$ cat config.mk
export PLATFORM = asap7
export DESIGN_NAME = dat_write
export DESIGN_NICKNAME = d
export VERILOG_FILES = /design/src/rtl/sdhci_dat_pkg.sv /design/src/rtl/crc16_write.sv /design/src/rtl/dat_write.sv
export SDC_FILE = /design/constraint.sdc
export NUM_CORES = 1
export LEC_CHECK = 0
export BUFFER_PORTS_ARGS = -buffer_cell BUFx2_ASAP7_75t_R
export CAP_MARGIN = 20
export CORE_UTILIZATION = 45
export CORNER = WC
export CTS_CLUSTER_SIZE = 10
export DETAILED_ROUTE_END_ITERATION = 12
export PLACE_DENSITY_LB_ADDON = 0.12
export SLEW_MARGIN = 40
export SYNTH_ARGS = -nofsm -noshare
export SYNTH_HDL_FRONTEND = slang
export SYNTH_SLANG_ARGS = --single-unit
$ cat constraint.sdc
# times in ps, capacitances in fF
create_clock -name sd_clk_i -period 1114 [get_ports sd_clk_i]
set_clock_uncertainty 20 [all_clocks]
set_input_delay 0 -clock sd_clk_i [delete_from_list [all_inputs] [get_ports sd_clk_i]]
set_output_delay 0 -clock sd_clk_i [all_outputs]
set_load 3 [all_outputs]
$ cat src/rtl/sdhci_dat_pkg.sv
// sdhci_dat_pkg: shared state encoding, CRC-status tokens and CRC16 helpers for the SD DAT write path
package sdhci_dat_pkg;

    typedef enum logic [3:0] {
        IDLE,
        WAIT_DATA,
        START,
        DAT,
        CRC,
        END_BIT,
        STATUS_WAIT,
        STATUS,
        STATUS_END,
        BUSY,
        DONE
    } dat_tx_state_e;

    localparam logic [2:0] CRC_TOKEN_OK    = 3'b010;
    localparam logic [2:0] CRC_TOKEN_ERR   = 3'b101;
    localparam logic [2:0] WRITE_TOKEN_ERR = 3'b110;

    localparam logic [15:0] CRC16_POLY = 16'h1021;

    function automatic logic [15:0] crc16_step(input logic [15:0] crc, input logic b);
        return {crc[14:0], 1'b0} ^ ((crc[15] ^ b) ? CRC16_POLY : 16'h0000);
    endfunction

endpackage

$ cat src/rtl/crc16_write.sv
// crc16_write: serial CRC16 (x^16+x^12+x^5+1, init 0) accumulator for one DAT line, shifted out MSB first
module crc16_write
    import sdhci_dat_pkg::*;
(
    input  logic        sd_clk_i,
    input  logic        rst_i,
    input  logic        start_i,
    input  logic        en_i,
    input  logic        shift_i,
    input  logic        dat_i,
    output logic [15:0] crc16_o
);

    // Clear at frame start, accumulate data bits, then shift the remainder out MSB first
    always_ff @(posedge sd_clk_i or posedge rst_i) begin
        if (rst_i)        crc16_o <= '0;
        else if (start_i) crc16_o <= '0;
        else if (en_i)    crc16_o <= crc16_step(crc16_o, dat_i);
        else if (shift_i) crc16_o <= {crc16_o[14:0], 1'b0};
    end

endmodule

$ cat src/rtl/dat_write.sv
// dat_write: SD host DAT-line block transmitter with CRC-status and busy handling (optional DAT_WRITE_BUS1_EN adds 1-bit mode)
module dat_write
    import sdhci_dat_pkg::*;
#(
    parameter int MaxBlockBitSize = 12,
    parameter int BusyTimeout     = 65535
) (
    input  logic                       sd_clk_i,
    input  logic                       rst_i,
    input  logic                       start_i,
    input  logic [MaxBlockBitSize-1:0] block_size_i,
`ifdef DAT_WRITE_BUS1_EN
    input  logic                       bus_width_4_i,
`endif
    input  logic [31:0]                data_i,
    input  logic                       data_valid_i,
    output logic                       data_ready_o,
    input  logic [3:0]                 dat_i,
    output logic [3:0]                 dat_o,
    output logic                       dat_en_o,
    output logic                       done_o,
    output logic                       crc_status_err_o,
    output logic                       end_bit_err_o,
    output logic                       timeout_err_o,
    output logic                       underrun_err_o
);

    localparam int W = MaxBlockBitSize;
`ifdef DAT_WRITE_BUS1_EN
    localparam int CW = MaxBlockBitSize + 4;
`else
    localparam int CW = MaxBlockBitSize + 2;
`endif
    localparam int TW = $clog2(BusyTimeout + 1);
    localparam logic [TW-1:0] TMO_LAST = TW'(BusyTimeout - 1);

    dat_tx_state_e state;
    logic [W-1:0]  size, words_left, nwords;
    logic [CW-1:0] cnt, last;
    logic [TW-1:0] tmo;
    logic [31:0]   sr, buf_data, word;
    logic [2:0]    token;
    logic [15:0]   crc [4];
    logic [3:0]    crc_msb;
    logic          buf_full, load, consume, wb, bus4, accept;
    logic          unused_bits;

    assign accept       = state == IDLE && start_i && block_size_i != '0;
    assign nwords       = W'(({1'b0, block_size_i} + (W+1)'(3)) >> 2);
    assign data_ready_o = !buf_full && (state == IDLE || words_left != '0);
    assign load         = data_valid_i && data_ready_o;
    assign wb           = bus4 ? cnt[2:0] == 3'd7 : cnt[4:0] == 5'd31;
    assign consume      = state == START || (state == DAT && cnt != last && wb);
    assign word         = buf_full ? buf_data : 32'h0;
    assign crc_msb      = {crc[3][15], crc[2][15], crc[1][15], crc[0][15]};
    assign dat_en_o     = state inside {START, DAT, CRC, END_BIT};
    assign dat_o        = state == START ? 4'h0 :
                          state == DAT   ? (bus4 ? sr[31:28] : {3'b111, sr[31]}) :
                          state == CRC   ? (bus4 ? crc_msb : {3'b111, crc_msb[0]}) : 4'hF;
    assign unused_bits  = ^{dat_i[3:1], crc[0][14:0], crc[1][14:0], crc[2][14:0], crc[3][14:0],
                            CRC_TOKEN_ERR, WRITE_TOKEN_ERR};

`ifdef DAT_WRITE_BUS1_EN
    assign last = bus4 ? CW'({size, 1'b0}) - CW'(1) : CW'({size, 3'b000}) - CW'(1);
    // Bus width is latched with each accepted start
    always_ff @(posedge sd_clk_i or posedge rst_i) begin
        if (rst_i)       bus4 <= 1'b1;
        else if (accept) bus4 <= bus_width_4_i;
    end
`else
    assign last = CW'({size, 1'b0}) - CW'(1);
    assign bus4 = 1'b1;
`endif

    for (genvar i = 0; i < 4; i++) begin : g_crc
        crc16_write u_crc (
            .sd_clk_i (sd_clk_i),
            .rst_i    (rst_i),
            .start_i  (state == START),
            .en_i     (state == DAT && (bus4 || i == 0)),
            .shift_i  (state == CRC),
            .dat_i    (dat_o[i]),
            .crc16_o  (crc[i])
        );
    end

    // One-entry word buffer; a load in the same cycle as a consume keeps it full
    always_ff @(posedge sd_clk_i or posedge rst_i) begin
        if (rst_i) begin
            buf_full <= 1'b0;
            buf_data <= '0;
        end else begin
            buf_full <= load || (buf_full && !consume);
            if (load) buf_data <= data_i;
        end
    end

    // Transfer sequencer: frame out, CRC-status token in, busy wait, done pulse
    always_ff @(posedge sd_clk_i or posedge rst_i) begin
        if (rst_i) begin
            state            <= IDLE;
            size             <= '0;
            words_left       <= '0;
            cnt              <= '0;
            tmo              <= '0;
            sr               <= '0;
            token            <= '0;
            done_o           <= 1'b0;
            crc_status_err_o <= 1'b0;
            end_bit_err_o    <= 1'b0;
            timeout_err_o    <= 1'b0;
            underrun_err_o   <= 1'b0;
        end else begin
            done_o <= 1'b0;
            if (consume) begin
                sr             <= {word[7:0], word[15:8], word[23:16], word[31:24]};
                words_left     <= words_left - W'(1);
                underrun_err_o <= underrun_err_o || !buf_full;
            end
            case (state)
                IDLE: if (accept) begin
                    size             <= block_size_i;
                    words_left       <= nwords;
                    crc_status_err_o <= 1'b0;
                    end_bit_err_o    <= 1'b0;
                    timeout_err_o    <= 1'b0;
                    underrun_err_o   <= 1'b0;
                    state            <= WAIT_DATA;
                end
                WAIT_DATA: if (buf_full) state <= START;
                START: begin
                    cnt   <= '0;
                    state <= DAT;
                end
                DAT: if (cnt == last) begin
                    cnt   <= '0;
                    state <= CRC;
                end else begin
                    cnt <= cnt + CW'(1);
                    if (!wb) sr <= bus4 ? sr << 4 : sr << 1;
                end
                CRC: if (cnt == CW'(15)) state <= END_BIT;
                     else cnt <= cnt + CW'(1);
                END_BIT: begin
                    tmo   <= '0;
                    state <= STATUS_WAIT;
                end
                STATUS_WAIT: if (!dat_i[0]) begin
                    cnt   <= '0;
                    state <= STATUS;
                end else if (tmo == TMO_LAST) begin
                    timeout_err_o <= 1'b1;
                    done_o        <= 1'b1;
                    state         <= DONE;
                end else tmo <= tmo + TW'(1);
                STATUS: begin
                    token <= {token[1:0], dat_i[0]};
                    if (cnt == CW'(2)) state <= STATUS_END;
                    else cnt <= cnt + CW'(1);
                end
                STATUS_END: begin
                    crc_status_err_o <= token != CRC_TOKEN_OK;
                    end_bit_err_o    <= !dat_i[0];
                    tmo              <= '0;
                    state            <= BUSY;
                end
                BUSY: if (dat_i[0]) begin
                    done_o <= 1'b1;
                    state  <= DONE;
                end else if (tmo == TMO_LAST) begin
                    timeout_err_o <= 1'b1;
                    done_o        <= 1'b1;
                    state         <= DONE;
                end else tmo <= tmo + TW'(1);
                DONE: state <= IDLE;
                default: state <= IDLE;
            endcase
        end
    end

endmodule
# == After elaboration in Yosys (flattened, before gate mapping) ==
# Cells that the tools add are included.
# totals
word_cells,146
register_bits,195
output_inout_bits,11
inputBits,52
# classes
n_reduce_logical,30
addsub,5
n_bitwise,8
n_eq_ne,26
mux,59
# ops
operator,n
$mux W16,15
$mux W32,5
$pmux W14 S5,1
$xor A16 B16 Y16,4
$mux W14,4
$mux W13,4
$pmux W16 S3,1
$mux W4,11
$pmux W4 S10,1
$mux W12,3
$reduce_bool A12 Y1,2
$ne A2 B2 Y1 const B,10
$add A16 B1 Y16 const B,1
$eq A16 B16 Y1 const B,1
$eq A4 B3 Y1 const B,4
$add A14 B1 Y14 const B,1
$eq A14 B14 Y1,1
$eq A14 B2 Y1 const B,1
$eq A14 B4 Y1 const B,1
$ne A14 B14 Y1,1
$sub A13 B1 Y14 const B,1
$add A12 B2 Y13 const B,1
$sub A12 B1 Y12 const B,1
$mux W1,10
other kinds (21),43

# == Longest topological paths before layout ==
# Gate-level depths: netlist (run 1).
# logic_depth
ltp_word,9
depth_mapped,11

# == Modules after synthesis ==
# Synthesis (run 1) repeated with hierarchy kept, for this count alone.
# unflattened
hier_cells,1139
hier_area_um2,166.591
# modules_own_cells
module,seq_area_each_um2,instances,cells_each,area_per_inst_um2
dat_write,49.659,1,783,114.570
crc16_write,6.065,4,89,13.005

# == Worst setup path before layout (run 1) ==
# OpenSTA, ideal clock, no wires.
# synth_path
kind,register to register
start,reg size[0]
end,reg words_left[7]
required_time_ps,1058.1
arrival_time_ps,622.1
period_less_slack_ps,678.0
setup_time_ps,35.9
n_path_buf,1
path_stages_with_launch,10
path_slack_ps,436.0
path_cell_list,DFFASRHQNx1 AND4x2 BUFx6f AND5x1 XNOR2x2 OR5x1 OR5x1 OR3x1 INVx1 AO221x1
# synth_via
elab_chain_cells,8
# synth_lines
item,line,rtl
"start, declared",dat_write.sv:38,"logic [W-1:0] size, words_left, nwords;"
"start signal, assigned",dat_write.sv:122,size <= block_size_i;
$sub A13 B1 Y14 (*),dat_write.sv:71,"assign last = CW'({size, 1'b0}) - CW'(1);"
$ne A14 B14 Y1 (*),dat_write.sv:53,assign consume = state == START || (state == DAT && cnt != last && wb);
$logic_and A1 B1 Y1 (*) (2 in a row),dat_write.sv:53,
$logic_or A1 B1 Y1 (*),dat_write.sv:53,
$mux W12 (*),dat_write.sv:115,if (consume) begin
$mux W12,dat_write.sv:121,IDLE: if (accept) begin
$mux W12 (*),dat_write.sv:120,case (state)
"end signal, assigned",dat_write.sv:117,words_left <= words_left - W'(1);
"end signal, assigned",dat_write.sv:123,words_left <= nwords;
"end, declared",dat_write.sv:38,
# Mark *: on every way between the ends. The rest lies on a longest branch, timed or not.
# A chain may end at the register's enable or synchronous reset.

# == Worst setup path after layout (run 1) ==
# layout_path
start,reg size[0]
end,reg sr[6]
# layout_via
elab_chain_cells,9
elab_cells_between_ends,10
# layout_lines
item,line,rtl
$sub A13 B1 Y14 (*),dat_write.sv:71,
$ne A14 B14 Y1,dat_write.sv:53,
$logic_and A1 B1 Y1 (2 in a row),dat_write.sv:53,
$logic_or A1 B1 Y1,dat_write.sv:53,
$mux W32,dat_write.sv:115,
$mux W32,dat_write.sv:140,if (!wb) sr <= bus4 ? sr << 4 : sr << 1;
$mux W32,dat_write.sv:135,DAT: if (cnt == last) begin
$mux W32 (*),dat_write.sv:120,
"end signal, assigned",dat_write.sv:116,"sr <= {word[7:0], word[15:8], word[23:16], word[31:24]};"
"end signal, assigned",dat_write.sv:140,
"end, declared",dat_write.sv:41,"logic [31:0] sr, buf_data, word;"
# Marks and branches as above.

==> results of run 1 <==
==> critical path, delay by kind of cell (launching register included) <==
family / cells / cell delay (ps)
xor+xnor: 1 / 67
flops: 1 / 125
buf+inv: 1 / 90
compound gates: 2 / 131
simple gates: 4 / 333
==> final timing paths <==
check / startpoint / to / depth (start not counted)
min in group asynchronous: rst_i / sr[20] / 8
worst min-delay path: data_i[26] / buf_data[26] / 7
max in group asynchronous: rst_i / buf_data[6] / 10
worst min register to register: g_crc[1].u_crc.crc16_o[1] / g_crc[1].u_crc.crc16_o[1] / 1
worst max register to register: size[0] / sr[6] / 8
worst max-delay path: size[0] / sr[6] / 8
==> power by group <==
part | internal, uW | switching [uW] | leakage, uW | total [uW]
logic | 202 | 202 | 1.36 | 406
clock network | 57.6 | 68.0 | 0.0994 | 126
registers | 231 | 44.9 | 0.429 | 276
total | 490 | 315 | 1.89 | 807
==> flip-flops by register name, summed over array words and instances (netlist names) <==
signal	flops
state	4
buf_full	1
cnt	14
sr	32
size	12
words_left	12
g_crc.u_crc.crc16_o	64
token	3
buf_data	32
timeout_err_o	1
tmo	16
underrun_err_o	1
done_o	1
crc_status_err_o	1
end_bit_err_o	1
==> layer usage <==
| metal | up-vias | part of all wire, % | GRT usage [%] |
|---|---|---|---|
| M5 | 0 | 2.0 | 1.811 |
| M3 | 470 | 52 | 18.77 |
| M4 | 53 | 6.8 | 2.180 |
| M2 | 6367 | 40 | 22.11 |
| M7 | - | 0 | 0 |
| M6 | 0 | 0 | 0 |
| M1 | 4245 | - | - |
==> cell usage in the layout, fill, tap and decap left out, drive strengths merged, types with 2 or more instances in the layout <==
| master | instances |
|---|---|
| XOR2 | 31 |
| NAND2 | 39 |
| BUF | 342 |
| XNOR2 | 22 |
| OAI22 | 10 |
| OR2 | 8 |
| AOI21 | 15 |
| AND2 | 33 |
| AO222 | 28 |
| AND4 | 17 |
| TIEHI | 195 |
| AO22 | 5 |
| AO221 | 5 |
| AO32 | 3 |
| AOI211 | 3 |
| INV | 112 |
| NAND3 | 2 |
| NOR2 | 25 |
| OA211 | 5 |
| DFFASRHQN | 195 |
| OR3 | 98 |
| CKINVDC | 6 |
| NOR3 | 2 |
| AND3 | 57 |
| OAI21 | 69 |
| OR5 | 9 |
| AND5 | 3 |
| OA21 | 63 |
| AO21 | 62 |
| OR4 | 17 |
==> cell families after synthesis <==
group	Yosys count	share of synthesized area (%)
AOI/OAI and AO/OA	270	20.43
xor gates and xnor gates	53	5.570
adders and majority gates	1	0.08585
buffers and inverters	178	6.973
DFF	195	48.36
other	1	0.02862
and+or+nand+nor	310	18.55
==> cell type report <==
class                   count  area [um2]  area share (%)
inverters                 103       4.578           2.395
flip-flops and latches    195       73.92           38.67
tie cells                 195       8.529           4.462
clock inverters            15       2.960           1.548
multi-input cells         634       68.23           35.70
clock buffers              17       3.368           1.762
well taps                 134       3.907           2.044
repair buffers            325       25.66           13.42
==> repair_timing <==
action                                  in CTS  in global routing
hold buffers                               238                  0
hold endpoints to repair                   156                  0
setup buffers                                0                  0
endpoints found under the setup margin       0                  0
==> stage by stage <==
stage,instances,hold WS (ps)
2_1_floorplan,1202,-29.83
3_3_place_gp,1333,16.52
3_5_place_dp,1346,16.62
4_1_cts,1616,2.895
5_1_grt,1618,0.7122
6_report,1618,11.40
==> cell usage after synthesis (17+ instances only) <==
library cell / instances / area, um2
DFFASRHQNx1: 195 / 73.92
INVx1: 103 / 4.505
OR3x1: 98 / 8.573
OAI21x1: 69 / 8.048
BUFx2: 64 / 4.666
OA21x2: 63 / 6.430
AO21x1: 62 / 5.424
AND3x1: 56 / 4.899
NAND2x1: 39 / 3.412
AND2x2: 33 / 2.887
XOR2x2: 31 / 4.972
AO222x2: 28 / 4.899
NOR2x1: 24 / 2.100
XNOR2x2: 21 / 3.368
OR4x1: 17 / 1.735
==> key figures, run 1 <==
Critical path
  – Cell at the slowest stage of the critical path: DFFASRHQNx1
  – Cell-by-cell trace of the critical path: AND4x2 > XNOR2x2 > OA211x2 > OR5x1 > OR3x1 > AND3x1 > BUFx2 > AO222x2
  – Setup crit start kind: register
  – Max stage delay on crit path: 125 ps
  – Largest fanout on the critical path: 22
  – Capturing element type of the critical path: register
  – FF-to-FF setup slack: 326 ps
  – Critical path data arrival time: 886 ps
  – Critical path type: reg -> reg
  – Data required time at the worst endpoint: 1212 ps

Logic synthesis
  – Number of warnings reported in the yosys synthesis log: 1
  – Number of different library cells in the post-synthesis netlist: 39
  – Ys async rst share: 100.0%
  – Sequential element share of the synthesized area: between 40% and 50%
  – Per-instance average area after synthesis: 0.1516 um2
  – Post-Syn Area: 152.9 um2
  – Post-Synthesis Cells: between 1k and 1.5k
  – Register bit count reported by yosys: 195
  – Primary FF master, synth: DFFASRHQNx1

Layout
  – Post-route standard cell area excluding fillers: 191.2 um2
  – Number of fill cells: 1,698
  – N_diodes: 0
  – Area growth from synthesis to final layout: 25.06%
  – Post-layout util: 57.55%
  – Net count reported at finish: 1,523
  – Share of cells above drive strength 1: a little under two fifths

Drt
  – Drt total wl: 3062 um
  – DRC Markers: 0
  – Post-DR vias/cell: between 6 and 7
  – Wirelength per Cell: 1.892 um
  – Number of DRC markers after the initial detailed-route iteration: roughly 360
  – Sum of M3 wire segment lengths after detailed routing: between 1500 and 2000 um
  – Number of optimization iterations in the first detailed-route pass: 4
  – DR vias: 11.14k
  – Remaining number of nets flagged by the antenna check after routing: 0
  – Amount of wire on M4 after detailed routing: 208 um
  – WL M2: 1212 um

Floorplanning
  – Die ar.: about 420 um2
  – Row Count: 67
  – Effective utilization at floorplan: 46.02%
  – Die W: between 20 and 25 um
  – Total core area: 332.1 um2
  – Number of placed I/O pins: between 60 and 70
  – Chip Height: 20.43 um

Timing
  – Summed negative setup slack over all endpoints: 0 ps
  – Top achievable clock speed: 1.269 GHz
  – Final clock period utilization by the worst path: 70.76%
  – Worst slew margin relative to its limit: 43.31%
  – Final period demand of the worst path: 788.2 ps
  – Unrepaired setup endpoints after global routing: no
  – # setup viols final: 0
  – Measured slew at the worst slew-check pin: 181.4 ps
  – Endpoints failing hold: 0
  – Setup ws final: 325.8 ps
  – Slew Limit Fails: 0

Clocking
  – Clock transition time at the flip-flop clock pins of the worst setup and hold paths: 30 ps
  – Skew-Pair Late Insertion Delay: 131 ps
  – Number of clock sinks: 195
  – Number of H-tree levels: 4
  – Maximum clock path buffer count: 2
  – CTS tree: built
  – Num CTS Buffers: 17
  – Buffer type at the clock tree root: BUFx4

Power
  – Pwr/cell area: between 4000 and 5000 mW/mm2
  – Peak supply drop: 1.438 mV
  – Post-layout total power: 807.3 uW
  – Static Leak: between 1.5 and 2 uW

Global route
  – Remaining global-route overflow: 0
  – Largest net degree at the start of global routing: 66
  – Aggregate global-route resource usage: 9.176%
  – Number of global-route vias before repair: 10.31k
  – Global-route wire length before repair: 5023 um

Placed design
  – # port buffers: 59
  – Final Wtd Congestion: between 0.5 and 0.6
  – DP Worst Slack: 334.7 ps
  – Placement-stage cell area: 166.8 um2
  – HPWL after detailed placement: about 1900 um

Min path
  – Hold Crit Class: in -> reg

Job
  – # Max-Cap Violations: 0

Outcome
  – Outcome: complete, no violations
Note: power is estimated with default switching activity, not from simulation.
==> run 2: changes to the inputs <==
- clock period: 1114 -> 630 ps (I/O delays scaled with it)
==> key figures, run 2 (synthesis results as in run 1) <==
Timing
  – Summed negative setup slack over all endpoints: -144.1 ps (-144.1 ps)
  – Worst Hold Margin: 4.832 ps (-6.571 ps)
  – Measured slew at the worst slew-check pin: 150.9 ps (-30.47 ps)
  – Final clock period utilization by the worst path: 101.5% (+31 points)
  – # setup viols final: 25 (+25)
  – Top achievable clock speed: 1.563 GHz (+23%)
  – Setup ws final: -9.608 ps (-335.4 ps)
  – Unrepaired setup endpoints after global routing: yes
  – Final period demand of the worst path: 639.6 ps (-148.6 ps)
  – Slew Limit Fails: 0 (unchanged)
  – Worst slew margin relative to its limit: 52.83% (+9.5 points)
  – Endpoints failing hold: 0 (unchanged)

Drt
  – Post-DR vias/cell: 6.843 (-0.56%)
  – WL M2: 1245 um (+2.7%)
  – Amount of wire on M4 after detailed routing: 228 um (+9.6%)
  – Sum of M3 wire segment lengths after detailed routing: 1701 um (+7.6%)
  – Number of optimization iterations in the first detailed-route pass: 4 (unchanged)
  – Number of DRC markers after the initial detailed-route iteration: 300 (-16%)
  – Remaining number of nets flagged by the antenna check after routing: 0 (unchanged)
  – Wirelength per Cell: 1.902 um (+0.52%)
  – DR vias: 11.63k (+4.4%)
  – Drt total wl: 3232 um (+5.6%)
  – DRC Markers: 0 (unchanged)

Floorplanning
  – Total core area: 332.1 um2 (unchanged)
  – Effective utilization at floorplan: 46.02% (unchanged)
  – Die ar.: 417.4 um2 (unchanged)
  – Die W: 20.43 um (unchanged)
  – Number of placed I/O pins: 63 (unchanged)
  – Chip Height: 20.43 um (unchanged)
  – Row Count: 67 (unchanged)

Clocking
  – Buffer type at the clock tree root: BUFx4
  – Num CTS Buffers: 17 (unchanged)
  – CTS tree: built
  – Clock transition time at the flip-flop clock pins of the worst setup and hold paths: 29 ps (about the same)
  – Maximum clock path buffer count: 2 (unchanged)
  – Number of H-tree levels: 4 (unchanged)
  – Skew-Pair Late Insertion Delay: 132 ps (about the same)
  – Number of clock sinks: 195 (unchanged)

Global route
  – Largest net degree at the start of global routing: 95 (+44%)
  – Global-route wire length before repair: 5306 um (+5.6%)
  – Number of global-route vias before repair: 10.72k (+4.0%)
  – Aggregate global-route resource usage: 9.732% (+0.56 points)
  – Remaining global-route overflow: 0 (unchanged)

Critical path
  – Critical path data arrival time: 716 ps (-169 ps)
  – Capturing element type of the critical path: register
  – Critical path type: reg -> reg
  – Data required time at the worst endpoint: 707 ps (-505 ps)
  – Reg2Reg Depth: 9 (+1)
  – Setup crit start kind: register
  – Largest fanout on the critical path: 12 (-45%)

Layout
  – Area growth from synthesis to final layout: 29.62%
  – Commonest non-fill, non-tap cell in the layout: BUFx2
  – Net count reported at finish: 1,604 (+5.3%)
  – Share of cells above drive strength 1: 40.96% (+3.6 points)
  – Register containing the most flip-flops in the final layout: g_crc.u_crc.crc16_o
  – Multi-input logic area: 68.91 um2 (+0.98%)
  – Highest-count cells in the layout ignoring fill and taps: BUFx2 (370), DFFASRHQNx1 (195), TIEHIx1 (195)
  – Number of fill cells: 1,664 (-2.0%)
  – Sequential standard cell area: 73.92 um2 (unchanged)
  – Number of flip-flops under the largest register name: 64 (unchanged)
  – Top Registers: g_crc.u_crc.crc16_o (64), buf_data (32), sr (32)
  – N_diodes: 0 (unchanged)
  – Post-route standard cell area excluding fillers: 198.1 um2 (+3.6%)

Placed design
  – Final Wtd Congestion: 0.5561 (+3.9%)
  – Placement-stage cell area: 169.9 um2 (+1.8%)
  – HPWL after detailed placement: 1989 um (+3.5%)
  – # port buffers: 59 (unchanged)

Power
  – Pwr/cell area: 7471 mW/mm2 (+77%)
  – Static Leak: 2.017 uW (+7.0%)
  – Peak supply drop: 2.685 mV (+87%)

Min path
  – Hold Crit Class: in -> async

Outcome
  – Outcome: complete, but fails checks
  – Violations in the final reports: setup timing

Job
  – # Max-Cap Violations: 0 (unchanged)
run 2: worst paths after layout:
check / start / end / slack (ps)
worst max-delay path: size[5] / sr[6] / -10
worst min-delay path: rst_i / g_crc[1].u_crc.crc16_o[9] / 5
worst max register to register: size[5] / sr[6] / -10
worst min register to register: g_crc[1].u_crc.crc16_o[2] / g_crc[1].u_crc.crc16_o[2] / 60
max in group asynchronous: rst_i / g_crc[3].u_crc.crc16_o[2] / 484
min in group sd_clk_i: block_size_i[3] / size[3] / 7
run 2: what timing repair did:
item,in CTS,in global routing
pin swaps,9,5
setup buffers,3,1
cloned,1,0
endpoints found under the hold margin,161,0
hold buffers,269,0
endpoints found under the setup margin,50,60
run 2: per-stage QoR:
step	power (uW)	util (%)	std cells	worst slack [ps]
4_1_cts	1470	59.30	1697	-10.88
5_1_grt	1537	59.65	1699	-24.52
3_5_place_dp	1177	51.16	1392	-18.83
2_1_floorplan	1084	-	1202	-14.56
3_3_place_gp	1174	51.15	1392	-13.46
6_report	1480	59.65	1699	-9.608
run 2: power breakdown:
group | switching (uW) | internal [uW]
clock network | 120 | 106
logic | 386 | 390
registers | 68.5 | 408
total | 574 | 904
run 2: final cells by class:
class | instances | share of cell area [%]
repair buffers | 406 | 16.07
inverters | 103 | 2.333
tie cells | 195 | 4.305
flip-flops and latches | 195 | 37.31
well taps | 134 | 1.972
clock inverters | 14 | 1.428
clock buffers | 18 | 1.803
multi-input cells | 634 | 34.78
run 2: worst max-delay path: stages, from the launching register on:
cell and delay (ps):
DFFASRHQNx1 121, XNOR2x1 48, OR5x1 72, OA211x2 61, OR5x1 70, OR3x1 62
AND2x4 40, NOR2x2 26, BUFx6f 42, AO222x2 40
run 2: per-layer routing:
metal | part of all wire [%] | up-vias | GRT usage [%]
M1 | - | 4406 | -
M2 | 39 | 6583 | 23.10
M3 | 53 | 594 | 20.46
M4 | 7.1 | 44 | 2.227
M5 | 1.8 | 0 | 1.644
M6 | 0 | 0 | 0
M7 | 0 | - | 0
